$ cat config.mk
export PLATFORM = ihp-sg13g2
export DESIGN_NAME = serie_lane_scheduler_flat
export DESIGN_NICKNAME = d
export VERILOG_FILES = /design/src/rtl/serie_lane_scheduler_if.sv /design/src/rtl/serie_lane_scheduler.sv /design/src/flat_wrapper.sv
export SDC_FILE = /design/constraint.sdc
export NUM_CORES = 1
export LEC_CHECK = 0
export BUFFER_PORTS_ARGS = -buffer_cell sg13g2_buf_2
export CAP_MARGIN = 20
export CELL_PAD_IN_SITES_DETAIL_PLACEMENT = 2
export CELL_PAD_IN_SITES_GLOBAL_PLACEMENT = 2
export CORE_MARGIN = 20
export CORE_UTILIZATION = 37
export CTS_BUF_LIST = sg13g2_buf_16
export DETAILED_ROUTE_END_ITERATION = 8
export PLACE_DENSITY_LB_ADDON = 0.05
export SETUP_SLACK_MARGIN = 0.05
export SYNTH_ARGS = -nofsm -noshare
export SYNTH_HDL_FRONTEND = slang
export SYNTH_SLANG_ARGS = --single-unit
$ cat constraint.sdc
create_clock -name clk_8f -period 3.2 [get_ports clk_8f]
set_input_delay 0.64 -clock clk_8f [delete_from_list [all_inputs] [get_ports clk_8f]]
set_output_delay 0.64 -clock clk_8f [all_outputs]
set_load 0.005 [all_outputs]
$ cat src/rtl/serie_lane_scheduler_if.sv
// Lane-side and serial-side signals of the two-lane byte serialiser.
// Handshake: a lane byte moves when validN_in & readyN_out are both high in the same cycle;
// validN_in may be held indefinitely, and readyN_out never depends on readiness elsewhere.
interface serie_lane_scheduler_if;
  logic [7:0] data0_in;
  logic       valid0_in;
  logic       ready0_out;
  logic [7:0] data1_in;
  logic       valid1_in;
  logic       ready1_out;
  logic       data_out;
  logic       byte_start;
  logic       lane_sel;
  logic       idle_out;
  logic       active;

  modport master (
    output data0_in, valid0_in, data1_in, valid1_in,
    input  ready0_out, ready1_out, data_out, byte_start, lane_sel, idle_out, active
  );

  modport slave (
    input  data0_in, valid0_in, data1_in, valid1_in,
    output ready0_out, ready1_out, data_out, byte_start, lane_sel, idle_out, active
  );
endinterface

$ cat src/rtl/serie_lane_scheduler.sv
// Serialises bytes from two lanes MSB-first, one bit per clk_8f cycle, with round-robin
// arbitration at each byte boundary and a burst of idle bytes after reset.
module serie_lane_scheduler #(
  parameter logic [7:0]  IDLE_BYTE  = 8'hBC,
  parameter int unsigned SYNC_BYTES = 4
) (
  input  logic                   clk_8f,
  input  logic                   reset,
  serie_lane_scheduler_if.slave  bus,
  output logic                   state_o
);
  typedef enum logic {ST_SYNC = 1'b0, ST_ACTIVE = 1'b1} state_e;

  localparam logic [3:0] SYNC_LAST = 4'(SYNC_BYTES - 1);

  state_e     state_q, state_d;
  logic [7:0] shift_q, shift_d;
  logic [2:0] bit_cnt_q, bit_cnt_d;
  logic [3:0] sync_cnt_q, sync_cnt_d;
  logic       last_grant_q, last_grant_d;
  logic       lane_sel_q, lane_sel_d;
  logic       idle_q, idle_d;
  logic       load_slot, active, grant_valid, grant_lane;

  always_ff @(posedge clk_8f) begin
    if (reset) begin
      state_q      <= ST_SYNC;
      shift_q      <= IDLE_BYTE;
      bit_cnt_q    <= 3'd7;
      sync_cnt_q   <= 4'd0;
      last_grant_q <= 1'b1;
      lane_sel_q   <= 1'b0;
      idle_q       <= 1'b1;
    end else begin
      state_q      <= state_d;
      shift_q      <= shift_d;
      bit_cnt_q    <= bit_cnt_d;
      sync_cnt_q   <= sync_cnt_d;
      last_grant_q <= last_grant_d;
      lane_sel_q   <= lane_sel_d;
      idle_q       <= idle_d;
    end
  end

  always_comb begin
    load_slot = (bit_cnt_q == 3'd0);
    // The final sync slot already belongs to the active window so the first lane byte
    // follows the last idle byte without a gap.
    active = !reset && ((state_q == ST_ACTIVE) || (load_slot && sync_cnt_q == SYNC_LAST));

    grant_valid = 1'b0;
    grant_lane  = 1'b0;
    if (active && load_slot) begin
      if (bus.valid0_in && bus.valid1_in) begin
        grant_valid = 1'b1;
        grant_lane  = !last_grant_q;
      end else if (bus.valid0_in) begin
        grant_valid = 1'b1;
        grant_lane  = 1'b0;
      end else if (bus.valid1_in) begin
        grant_valid = 1'b1;
        grant_lane  = 1'b1;
      end
    end

    state_d      = state_q;
    shift_d      = shift_q;
    bit_cnt_d    = bit_cnt_q - 3'd1;
    sync_cnt_d   = sync_cnt_q;
    last_grant_d = last_grant_q;
    lane_sel_d   = lane_sel_q;
    idle_d       = idle_q;

    if (load_slot) begin
      if (grant_valid) begin
        shift_d      = grant_lane ? bus.data1_in : bus.data0_in;
        lane_sel_d   = grant_lane;
        idle_d       = 1'b0;
        last_grant_d = grant_lane;
      end else begin
        shift_d    = IDLE_BYTE;
        lane_sel_d = 1'b0;
        idle_d     = 1'b1;
      end
      if (state_q == ST_SYNC) begin
        sync_cnt_d = sync_cnt_q + 4'd1;
        if (sync_cnt_q == SYNC_LAST) state_d = ST_ACTIVE;
      end
    end
  end

  always_comb begin
    bus.data_out   = reset ? IDLE_BYTE[7] : shift_q[bit_cnt_q];
    bus.byte_start = reset || (bit_cnt_q == 3'd7);
    bus.lane_sel   = lane_sel_q;
    bus.idle_out   = idle_q;
    bus.active     = active;
    bus.ready0_out = grant_valid && !grant_lane;
    bus.ready1_out = grant_valid && grant_lane;
    state_o        = (state_q == ST_ACTIVE);
  end
endmodule
$ cat src/flat_wrapper.sv
// flat-port wrapper written by rule: the top's interface ports become plain ports
module serie_lane_scheduler_flat 
#(
  parameter logic [7:0]  IDLE_BYTE  = 8'hBC,
  parameter int unsigned SYNC_BYTES = 4
)
  (clk_8f, reset, state_o, bus_data0_in, bus_valid0_in, bus_data1_in, bus_valid1_in, bus_ready0_out, bus_ready1_out, bus_data_out, bus_byte_start, bus_lane_sel, bus_idle_out, bus_active);
  serie_lane_scheduler_if bus_i ();
  input  logic clk_8f;
  input  logic reset;
  output logic state_o;
  input wire logic [$bits(bus_i.data0_in)-1:0] bus_data0_in;
  input wire logic [$bits(bus_i.valid0_in)-1:0] bus_valid0_in;
  input wire logic [$bits(bus_i.data1_in)-1:0] bus_data1_in;
  input wire logic [$bits(bus_i.valid1_in)-1:0] bus_valid1_in;
  output wire logic [$bits(bus_i.ready0_out)-1:0] bus_ready0_out;
  output wire logic [$bits(bus_i.ready1_out)-1:0] bus_ready1_out;
  output wire logic [$bits(bus_i.data_out)-1:0] bus_data_out;
  output wire logic [$bits(bus_i.byte_start)-1:0] bus_byte_start;
  output wire logic [$bits(bus_i.lane_sel)-1:0] bus_lane_sel;
  output wire logic [$bits(bus_i.idle_out)-1:0] bus_idle_out;
  output wire logic [$bits(bus_i.active)-1:0] bus_active;
  assign bus_i.data0_in = bus_data0_in;
  assign bus_i.valid0_in = bus_valid0_in;
  assign bus_i.data1_in = bus_data1_in;
  assign bus_i.valid1_in = bus_valid1_in;
  assign bus_ready0_out = bus_i.ready0_out;
  assign bus_ready1_out = bus_i.ready1_out;
  assign bus_data_out = bus_i.data_out;
  assign bus_byte_start = bus_i.byte_start;
  assign bus_lane_sel = bus_i.lane_sel;
  assign bus_idle_out = bus_i.idle_out;
  assign bus_active = bus_i.active;
  serie_lane_scheduler #(.IDLE_BYTE(IDLE_BYTE), .SYNC_BYTES(SYNC_BYTES)) u_core (.clk_8f(clk_8f), .reset(reset), .bus(bus_i), .state_o(state_o));
endmodule
Word-level counts from Yosys, hierarchy flattened:

Cells that the tools add are included.

* mux-type cells: 16
* bitwise gates (word level): 1
* order comparisons: 1
* add/sub/neg operators: 2
* equality and inequality tests: 2
* reductions and logical operators: 14

Operator list (number)
* $mux W8: 2
* $mux W1: 13
* $logic_and A1 B1 Y1: 6
* $add A4 B1 Y4 const B: 1
* $eq A4 B2 Y1 const B: 1
* $lt A3 B4 Y1 const B: 1
* $reduce_and A2 Y1: 2
* $bmux W1 S3: 1
* $eq A3 B3 Y1 const B: 1
* $logic_not A1 Y1: 3
* $logic_not A3 Y1: 1
* $sub A3 B1 Y3 const B: 1
* $logic_or A1 B1 Y1: 2
* $not A1 Y1: 1

* logic and storage cells: 43
* bits in registers: 19

Depth between registers and ports, before layout:

Gate-level depths: netlist (run 1).

* depth after elaboration: 8
* depth in mapped cells: 8
* gate-level depth less buffers: 5

Least setup slack after synthesis (run 1):

No wires, ideal clock.

* path kind: input-to-output
* from: in reset
* to: out bus_ready0_out
* required time: 2560 ps
* arrival: 1156 ps
* slack: 1404 ps
* stages: 5
* cells stage by stage: buf_1 > nor3_2 > nand2_2 > buf_4 > nor2_1

* longest elaborated chain between the ends: 6
* elaborated cells on any way between the ends: 7
* classes of those cells: mux: 2; reduce/logical: 5

Ends and longest elaborated chain
* from (decl): RTL line flat_wrapper.sv:10 `input logic reset;`
* $logic_not A1 Y1 (*): RTL line serie_lane_scheduler.sv:49 `active = !reset && ((state_q == ST_ACTIVE) || (load_slot && sync_cnt_q == SYNC_LAST));`
* $logic_and A1 B1 Y1 (*): RTL line serie_lane_scheduler.sv:49
* $logic_and A1 B1 Y1 (*): RTL line serie_lane_scheduler.sv:53 `if (active && load_slot) begin`
* $mux W1: RTL line serie_lane_scheduler.sv:53
* $logic_not A1 Y1: RTL line serie_lane_scheduler.sv:98 `bus.ready0_out = grant_valid && !grant_lane;`
* $logic_and A1 B1 Y1 (*): RTL line serie_lane_scheduler.sv:98
* to (decl): RTL line flat_wrapper.sv:16 `output wire logic [$bits(bus_i.ready0_out)-1:0] bus_ready0_out;`

Mark *: on every way between the ends. The rest lies on a longest branch, timed or not.

Worst setup path in the final report (run 1):

* from: in bus_valid0_in
* to: out bus_ready1_out

* longest elaborated chain between the ends: 4
* elaborated cells on any way between the ends: 8
* classes of those cells: mux: 6; reduce/logical: 2

Ends and longest elaborated chain
* from (decl): RTL line flat_wrapper.sv:13 `input wire logic [$bits(bus_i.valid0_in)-1:0] bus_valid0_in;`
* $mux W1 / $logic_and A1 B1 Y1 (equally long branches): RTL line serie_lane_scheduler.sv:57, serie_lane_scheduler.sv:54
* $mux W1: RTL line serie_lane_scheduler.sv:54 `if (bus.valid0_in && bus.valid1_in) begin`
* $mux W1: RTL line serie_lane_scheduler.sv:53
* $logic_and A1 B1 Y1 (*): RTL line serie_lane_scheduler.sv:99 `bus.ready1_out = grant_valid && grant_lane;`
* to (decl): RTL line flat_wrapper.sv:17 `output wire logic [$bits(bus_i.ready1_out)-1:0] bus_ready1_out;`

Marks and branches as above.

==> results of run 1 <==
[worst min path at each step]
stage	from	end	slack (ns)	cells after the start
3_3_place_gp	u_core.shift_q[7]	u_core.shift_q[7]	0.29	2
2_1_floorplan	u_core.shift_q[7]	u_core.shift_q[7]	0.26	2
6_report	u_core.shift_q[7]	u_core.shift_q[7]	0.29	2
5_1_grt	u_core.shift_q[7]	u_core.shift_q[7]	0.31	2
4_1_cts	u_core.shift_q[7]	u_core.shift_q[7]	0.30	2
3_5_place_dp	u_core.shift_q[7]	u_core.shift_q[7]	0.29	2
[state kept, by name, indices dropped and copies added (netlist names)]
signal / cells
u_core.state_o: 1
u_core.shift_q: 8
u_core.bus.lane_sel: 1
u_core.sync_cnt_q: 4
u_core.bit_cnt_q: 3
u_core.bus.idle_out: 1
u_core.last_grant_q: 1
[cell families after synthesis]
family	count (synthesis)
other cells	1
buf+inv	16
flops	19
simple gates	41
xor+xnor	5
mux	4
compound gates	24
[cells in the final DEF (no fill, tap or decap)]
cell	instances
buf_16	5
nand2_1	9
o21ai_1	7
buf_1	5
tiehi	19
nor3_1	1
or2_1	3
nand3_1	4
mux2_1	2
or3_1	1
nand2b_1	5
a21oi_1	9
and3_1	1
and2_1	2
dfrbpq_1	19
nand2_2	1
buf_2	27
a21o_1	1
a221oi_1	2
xor2_1	4
nor2_1	11
xnor2_1	1
nand3b_1	2
nor3_2	1
inv_1	10
a22oi_1	5
mux4_1	2
[layer usage]
metal / share of wire [%] / GRT usage, % / vias up
Metal1: - / - / 471
Metal4: 0 / 0 / 0
Metal3: 43 / 7.273 / 0
Metal5: 0 / 0 / -
Metal2: 57 / 12.29 / 371
[tightest hold or removal path: stages (launching register included)]
cell	delay, ns
dfrbpq_1	0.17
inv_1	0.04
a22oi_1	0.05
[stage by stage]
step           util (%)  cells  total power [mW]
3_3_place_gp      45.50    153            0.3449
3_5_place_dp      45.50    153            0.3463
2_1_floorplan         -    128            0.3358
4_1_cts           50.34    159            0.6576
5_1_grt           50.34    159            0.6699
6_report          50.34    159            0.6518
[power by group through the flow]
stage	combinational [mW]	clock [mW]	sequential [mW]
3_3_place_gp	0.0296	0	0.315
4_1_cts	0.0306	0.313	0.314
6_report	0.0306	0.308	0.313
3_5_place_dp	0.0307	0	0.316
5_1_grt	0.0342	0.322	0.314
2_1_floorplan	0.0234	0	0.312
[cell type report]
cell class / instances / area, um2
tie cells: 19 / 137.9
inverters: 9 / 48.99
multi-input cells: 74 / 785.6
fillers: 317 / 2384
repair buffers: 32 / 281.2
flip-flops and latches: 19 / 930.8
clock inverters: 1 / 5.443
clock buffers: 5 / 226.8
==> metrics.md, run 1 <==
| Metric | Value |
|---|---|
| Post-synthesis sequential area ratio | 50.01% |
| Initial antenna violation count | 0 |
| Fmax | 0.5458 GHz |
| Critical Path Start | bus_valid0_in |
| Period Utilization, post-route | 57.26% |
| WL Metal4 | 0 um |
| H-tree levels | 2 |
| Syn avg cell area | 16.92 um2 |
| Ports | 28 |
| Antenna Nets Post-Route | 0 |
| Crit Path Category | in2out |
| Synth-to-layout area growth | 29.82% |
| Largest family of logic cells by synthesized area | simple AND/OR/NAND/NOR gates |
| DIE HEIGHT | 110.9 um |
| Fin nets | 180 |
| # rows | 18 |
| Mapped Cells | 110 |
| Clock transition at path regs | 0.02 ns |
| Via-to-Cell Ratio | 5.296 |
| CP Launch Type | input port |
| Reg-to-Reg End | u_core.shift_q[2] |
| Compound-Gate Fraction of Synth Area | 12.95% |
| Critical path peak fanout | 6 |
| Setup_tns | 0 ns |
| Detailed placer's ending HPWL | 3202 um |
| Prevailing post-synth register cell | dfrbpq_1 |
| CP Buf/Inv Count | 3 |
| Setup crit end kind | primary output |
| Port Buffer Count | 27 |
| Post-synthesis simple-gate area fraction | 19.30% |
| Post-Synthesis Cell Area | 0.001862 mm2 |
| Rel. slew slack | 88.14% |
| Clock latency on the worst-skew pair | 0.13 ns |
| Most common cell in the netlist | dfrbpq_1 |
| TritonCTS clock tree | built |
| Worst-Margin Slew | 0.2974 ns |
| Dpl ws | 1.358 ns |
| Max stage delay cell, worst path | nand3_1 |
| Final wirelength | 3862 um |
| XOR/XNOR share of the synthesized area | 3.899% |
| R2R setup slack | 1.80 ns |
| Vias in the first global route | 968 |
| Setup crit end | bus_ready1_out |
| Initial core utilization | 38.78% |
| Setup violations, final | 0 |
| Post-synthesis mux area share | 6.043% |
| RD Place Congestion | 0.5074 |
| Min Tclk post-route | 1.832 ns |
| Clk sinks | 19 |
| Worst EP required | 2.56 ns |
| Worst vdd ir | 2747 uV |
| Yosys warns | 1 |
| Lkg Pwr | 157.8 nW |
| Clock power frac | 47.2% |
| Post-DP Area | 0.002185 mm2 |
| Top cells by area, synth | dfrbpq_1 50%, a21oi_1 4.4%, nor2_1 4.3%, mux4_1 4.1%, nand2_1 3.5% |
| Metal2 wire length | 2199 um |
| Worst path top cell family by delay | simple AND/OR/NAND/NOR gates |
| Slew Viols, Final | 0 |
| R2R cell count | 7 |
| Reg2Reg Launch Point | u_core.bit_cnt_q[0] |
| Iteration-0 DRC Markers | 34 |
| HP Class | reg2reg |
| Share of cells above drive strength 1 | 21.38% |
| Wirelength per Cell | 24.29 um |
| Max Root-Sink Buffers | 2 |
| Die W | 110.9 um |
| Slowest stage delay, CP | 0.16 ns |
| Comb pwr share | 4.7% |
| Total GRT Usage | 4.725% |
| Sw frac | 14.95% |
| Crit path top cell by count | buf_2 |
| Sw Pwr | 0.09748 mW |
| Critical Path AT | 1.19 ns |
| Post-synth top cells | 19 x dfrbpq_1, 11 x nor2_1, 9 x a21oi_1, 9 x inv_1, 9 x nand2_1 |
| Worst path cell trace | buf_2 -> nand2_1 -> and2_1 -> nand3_1 -> inv_1 -> buf_2 |
| Final worst-path setup slack | 1.368 ns |
| Cell Pwr Density | 269.7 mW/mm2 |
| Routed wl Metal3 | 1663 um |
| RSZ-0062 raised after global routing | false |
| Minimum hold slack | 0.2930 ns |
| Worst Skew | 0.0006369 ns |
| Largest net degree at the start of global routing | 9 |
| Post-CTS Hold Buffers | 0 |
| Post-CTS Repair Setup Buffers | 0 |
| Netlist cell types | 27 |
| Core ar. | 0.004801 mm2 |
| Max-cap violations | 0 |
| FF+latch count, synth | 19 |
| CTS root buf | buf_16 |
| First-pass GRT wire length | 6199 um |
| DRC Markers | 0 |
| Final hold vios | 0 |
| Die area | 0.01231 mm2 |
| Seq pwr share | 48.1% |
| CTS-repair resized insts | 0 |
| Pre-antenna DRT Iters | 3 |
| Synth area leader | dfrbpq_1 |
| Outcome | complete, no violations |
| Ant diodes | 0 |
| Gr ovfl total | 0 |
| Post-route cell area | 0.002417 mm2 |
| Vias | 842 |
| Internal | 0.5542 mW |
| Pins over their fanout limit | 0 |
| Post-synth top area share | 50.01% |
| CTS buffer count | 5 |
| # Taps | 0 |
| Instance count on the critical path | 6 |
No activity file was read; power rests on OpenSTA's default activity.
==> inputs of run 2 (changes only) <==
- ABC_AREA: not set -> 1
- CORE_UTILIZATION: 37 -> 34
- clock period: 3.2 -> 1.8 ns (I/O delays scaled with it)
==> run 2 against run 1 <==
Net effect:
- critical path depth is 2 higher
- routed wire length is 14% higher
- flip-flop and latch count stayed put
- non-clock buffer count stayed put
- setup slack worse by 1.1 ns
- sequential share of layout area is 3.9 points lower
- design area is 11% higher
- clock skew hardly changed
- final cell count is 26% higher
- critical path type is now reg2out
- highest routed layer is now Metal4
==> metrics.md, run 2 <==
| Metric | Value |
|---|---|
| Slew Viols, Final | 0 (unchanged) |
| Most common cell after layout, fill and taps aside | nand2_1 (was buf_2) |
| Post-CTS Hold Buffers | 0 (unchanged) |
| Post-synth top cells | 35 x nand2_1, 19 x dfrbpq_1, 15 x a21oi_1, 15 x inv_1 (was 19 x dfrbpq_1, 11 x nor2_1, 9 x a21oi_1, 9 x inv_1, 9 x nand2_1) |
| Total power | 1.158 mW (was 0.6518 mW) |
| Post-synth top area share | 43.15% (was 50.01%) |
| Die W | 119.7 um (was 110.9 um) |
| Pre-antenna DRT Iters | 4 (was 3) |
| Lkg Pwr | 213.1 nW (was 157.8 nW) |
| Rel. slew slack | 83.91% (was 88.14%) |
| Crit Path Category | reg2out (was in2out) |
| Worst EP required | 1.44 ns (was 2.56 ns) |
| Cell Pwr Density | 430.8 mW/mm2 (was 269.7 mW/mm2) |
| Comb pwr share | 5.0% (was 4.7%) |
| Via-to-Cell Ratio | 5.190 (was 5.296) |
| Final core area utilization | 44.88% (was 50.34%) |
| Setup violations, final | 0 (unchanged) |
| Ant diodes | 0 (unchanged) |
| Initial antenna violation count | 0 (unchanged) |
| Metal2 wire length | 2251 um (was 2199 um) |
| Netlist cell types | 27 (unchanged) |
| R2R cell count | 8 (was 7) |
| Minimum hold slack | 0.3118 ns (was 0.2930 ns) |
| Syn avg cell area | 14.38 um2 (was 16.92 um2) |
| Final hold vios | 0 (unchanged) |
| # rows | 20 (was 18) |
| Synth-to-layout area growth | 24.56% (was 29.82%) |
| Initial core utilization | 36.03% (was 38.78%) |
| Fmax | 0.6591 GHz |
| RD Place Congestion | 0.5268 (was 0.5074) |
| Synth area leader | dfrbpq_1 (unchanged) |
| Clock latency on the worst-skew pair | 0.13 ns (about the same) |
| Vias in the first global route | 1261 (was 968) |
| Max-cap violations | 0 (unchanged) |
| Yosys warns | 1 (unchanged) |
| CTS buffer count | 5 (unchanged) |
| Total GRT Usage | 4.725% (about the same) |
| Most frequent cells in the layout | 35 x nand2_1, 27 x buf_2, 19 x dfrbpq_1, 19 x tiehi, 16 x inv_1 (was 27 x buf_2, 19 x dfrbpq_1, 19 x tiehi) |
| Non-filler cells in the finished layout | 200 (was 159) |
| Internal | 0.9812 mW (was 0.5542 mW) |
| Seq pwr share | 47.9% (was 48.1%) |
| Antenna Nets Post-Route | 0 (unchanged) |
| CP Launch Type | flip-flop (was input port) |
| Post-CTS Repair Setup Buffers | 0 (unchanged) |
| Critical Path AT | 1.16 ns (was 1.19 ns) |
| Detailed placer's ending HPWL | 3802 um (was 3202 um) |
| H-tree levels | 2 (unchanged) |
| Core ar. | 0.005988 mm2 (was 0.004801 mm2) |
| Clock power frac | 47.1% (was 47.2%) |
| Fin nets | 221 (was 180) |
| Mapped Cells | 150 (was 110) |
| Final wirelength | 4420 um (was 3862 um) |
| Largest Register | u_core.shift_q (unchanged) |
| First-pass GRT wire length | 7351 um (was 6199 um) |
| Largest net degree at the start of global routing | 9 (unchanged) |
| Biggest regs | u_core.shift_q x8, u_core.sync_cnt_q x4, u_core.bit_cnt_q x3 (unchanged) |
| Filler Cell Count | 421 (was 317) |
| Worst-Margin Slew | 0.4034 ns (was 0.2974 ns) |
| DIE HEIGHT | 119.7 um (was 110.9 um) |
| CTS-repair resized insts | 0 (unchanged) |
| Post-synthesis sequential area ratio | 43.15% (was 50.01%) |
| Period Utilization, post-route | 84.29% |
| # Taps | 0 (unchanged) |
| FF+latch count, synth | 19 (unchanged) |
| HP Class | reg2reg (unchanged) |
| Min Tclk post-route | 1.517 ns |
| Sw Pwr | 0.1762 mW (was 0.09748 mW) |
| Wirelength per Cell | 22.10 um (was 24.29 um) |
| Clk sinks | 19 (unchanged) |
| Setup_tns | 0 ns (unchanged) |
| Iteration-0 DRC Markers | 29 (was 34) |
| Worst Skew | 0.0009165 ns (was 0.0006369 ns) |
| Worst vdd ir | 2393 uV (was 2747 uV) |
| Outcome | complete, no violations (unchanged) |
| Vias | 1038 (was 842) |
| Ports | 28 (unchanged) |
| Post-Place Cells | 194 (was 153) |
| Sw frac | 15.22% (was 14.95%) |
| Die area | 0.01432 mm2 (was 0.01231 mm2) |
| Routed wl Metal3 | 2151 um (was 1663 um) |
| CTS root buf | buf_16 (unchanged) |
| DRC Markers | 0 (unchanged) |
| Port Buffer Count | 27 (unchanged) |
| Top cells by area, synth | dfrbpq_1 43%, nand2_1 12%, nor3_2 6.8%, a21oi_1 6.3%, inv_1 3.8% (was dfrbpq_1 50%, a21oi_1 4.4%, nor2_1 4.3%, mux4_1 4.1%, nand2_1 3.5%) |
| Prevailing post-synth register cell | dfrbpq_1 (unchanged) |
| Post-Synthesis Cell Area | 0.002157 mm2 (was 0.001862 mm2) |
| Pins over their fanout limit | 0 (unchanged) |
| WL Metal4 | 16 um (was 0 um) |
| TritonCTS clock tree | built (unchanged) |
| Clock transition at path regs | 0.02 ns (about the same) |
| Critical path peak fanout | 8 (was 6) |
| Share of cells above drive strength 1 | 28.50% (was 21.38%) |
| Gr ovfl total | 0 (unchanged) |
| RSZ-0062 raised after global routing | false (unchanged) |
| Hold Crit Depth | 2 (unchanged) |
| Setup crit end kind | primary output (unchanged) |
| Most common cell in the netlist | nand2_1 (was dfrbpq_1) |
| Max Root-Sink Buffers | 2 (unchanged) |
| Max reg flops | 8 (unchanged) |
## run 2: worst paths after layout
path / from / to / slack (ns)
max reg2reg: u_core.bit_cnt_q[0] / u_core.shift_q[4] / 0.42
max: u_core.bit_cnt_q[0] / bus_ready0_out / 0.28
min: u_core.bus.lane_sel / u_core.bus.lane_sel / 0.31
min reg2reg: u_core.bus.lane_sel / u_core.bus.lane_sel / 0.31
## run 2: critical path, cell delays in order, from the launching register on
cell	delay (ns)
dfrbpq_1	0.22
nor2_2	0.09
nand2_2	0.18
nand2_2	0.06
nand2_2	0.06
nor3_2	0.13
nand2b_2	0.11
nor2_1	0.08
buf_2	0.09
## run 2: layout make-up
type | count | area (um2) | share of cell area, %
multi-input cells | 106 | 997.9 | 37.14
flip-flops and latches | 19 | 930.8 | 34.64
repair buffers | 32 | 281.2 | 10.47
clock buffers | 5 | 226.8 | 8.440
tie cells | 19 | 137.9 | 5.132
inverters | 18 | 107.1 | 3.984
clock inverters | 1 | 5.443 | 0.2026
## run 2: power by group through the flow
stage / logic, mW / registers, mW / clock network, mW
after CTS: 0.0582 / 0.554 / 0.552
final: 0.0578 / 0.554 / 0.546
after detailed placement: 0.0581 / 0.558 / 0
after floorplan: 0.0416 / 0.557 / 0
after global routing: 0.0650 / 0.555 / 0.576
after global placement: 0.0560 / 0.558 / 0
## run 2: logic make-up (layout without fill, tap and decap cells)
logic type	after synthesis	count (layout)	synth area share (%)
AO/OA/AOI/OAI	23	23	10.43
buffers and inverters	24	56	10.26
flip-flops	19	19	43.15
multiplexers	1	1	0.8410
other	1	19	0.3364
AND/OR/NAND/NOR	82	82	34.99
## run 2: routing by layer
| metal | GRT usage, % | vias up | share of wire [%] |
|---|---|---|---|
| Metal1 | - | 573 | - |
| Metal2 | 10.83 | 461 | 51 |
| Metal3 | 8.350 | 4 | 49 |
| Metal4 | 0 | 0 | 0.36 |
| Metal5 | 0 | - | 0 |
## run 2: metrics by stage
stage	instance area [um2]	worst slack, ns
floorplan	2288	0.6178
global placement	2455	0.3331
detailed placement	2455	0.3005
CTS	2687	0.2596
global route	2687	0.1444
finish	2687	0.2829
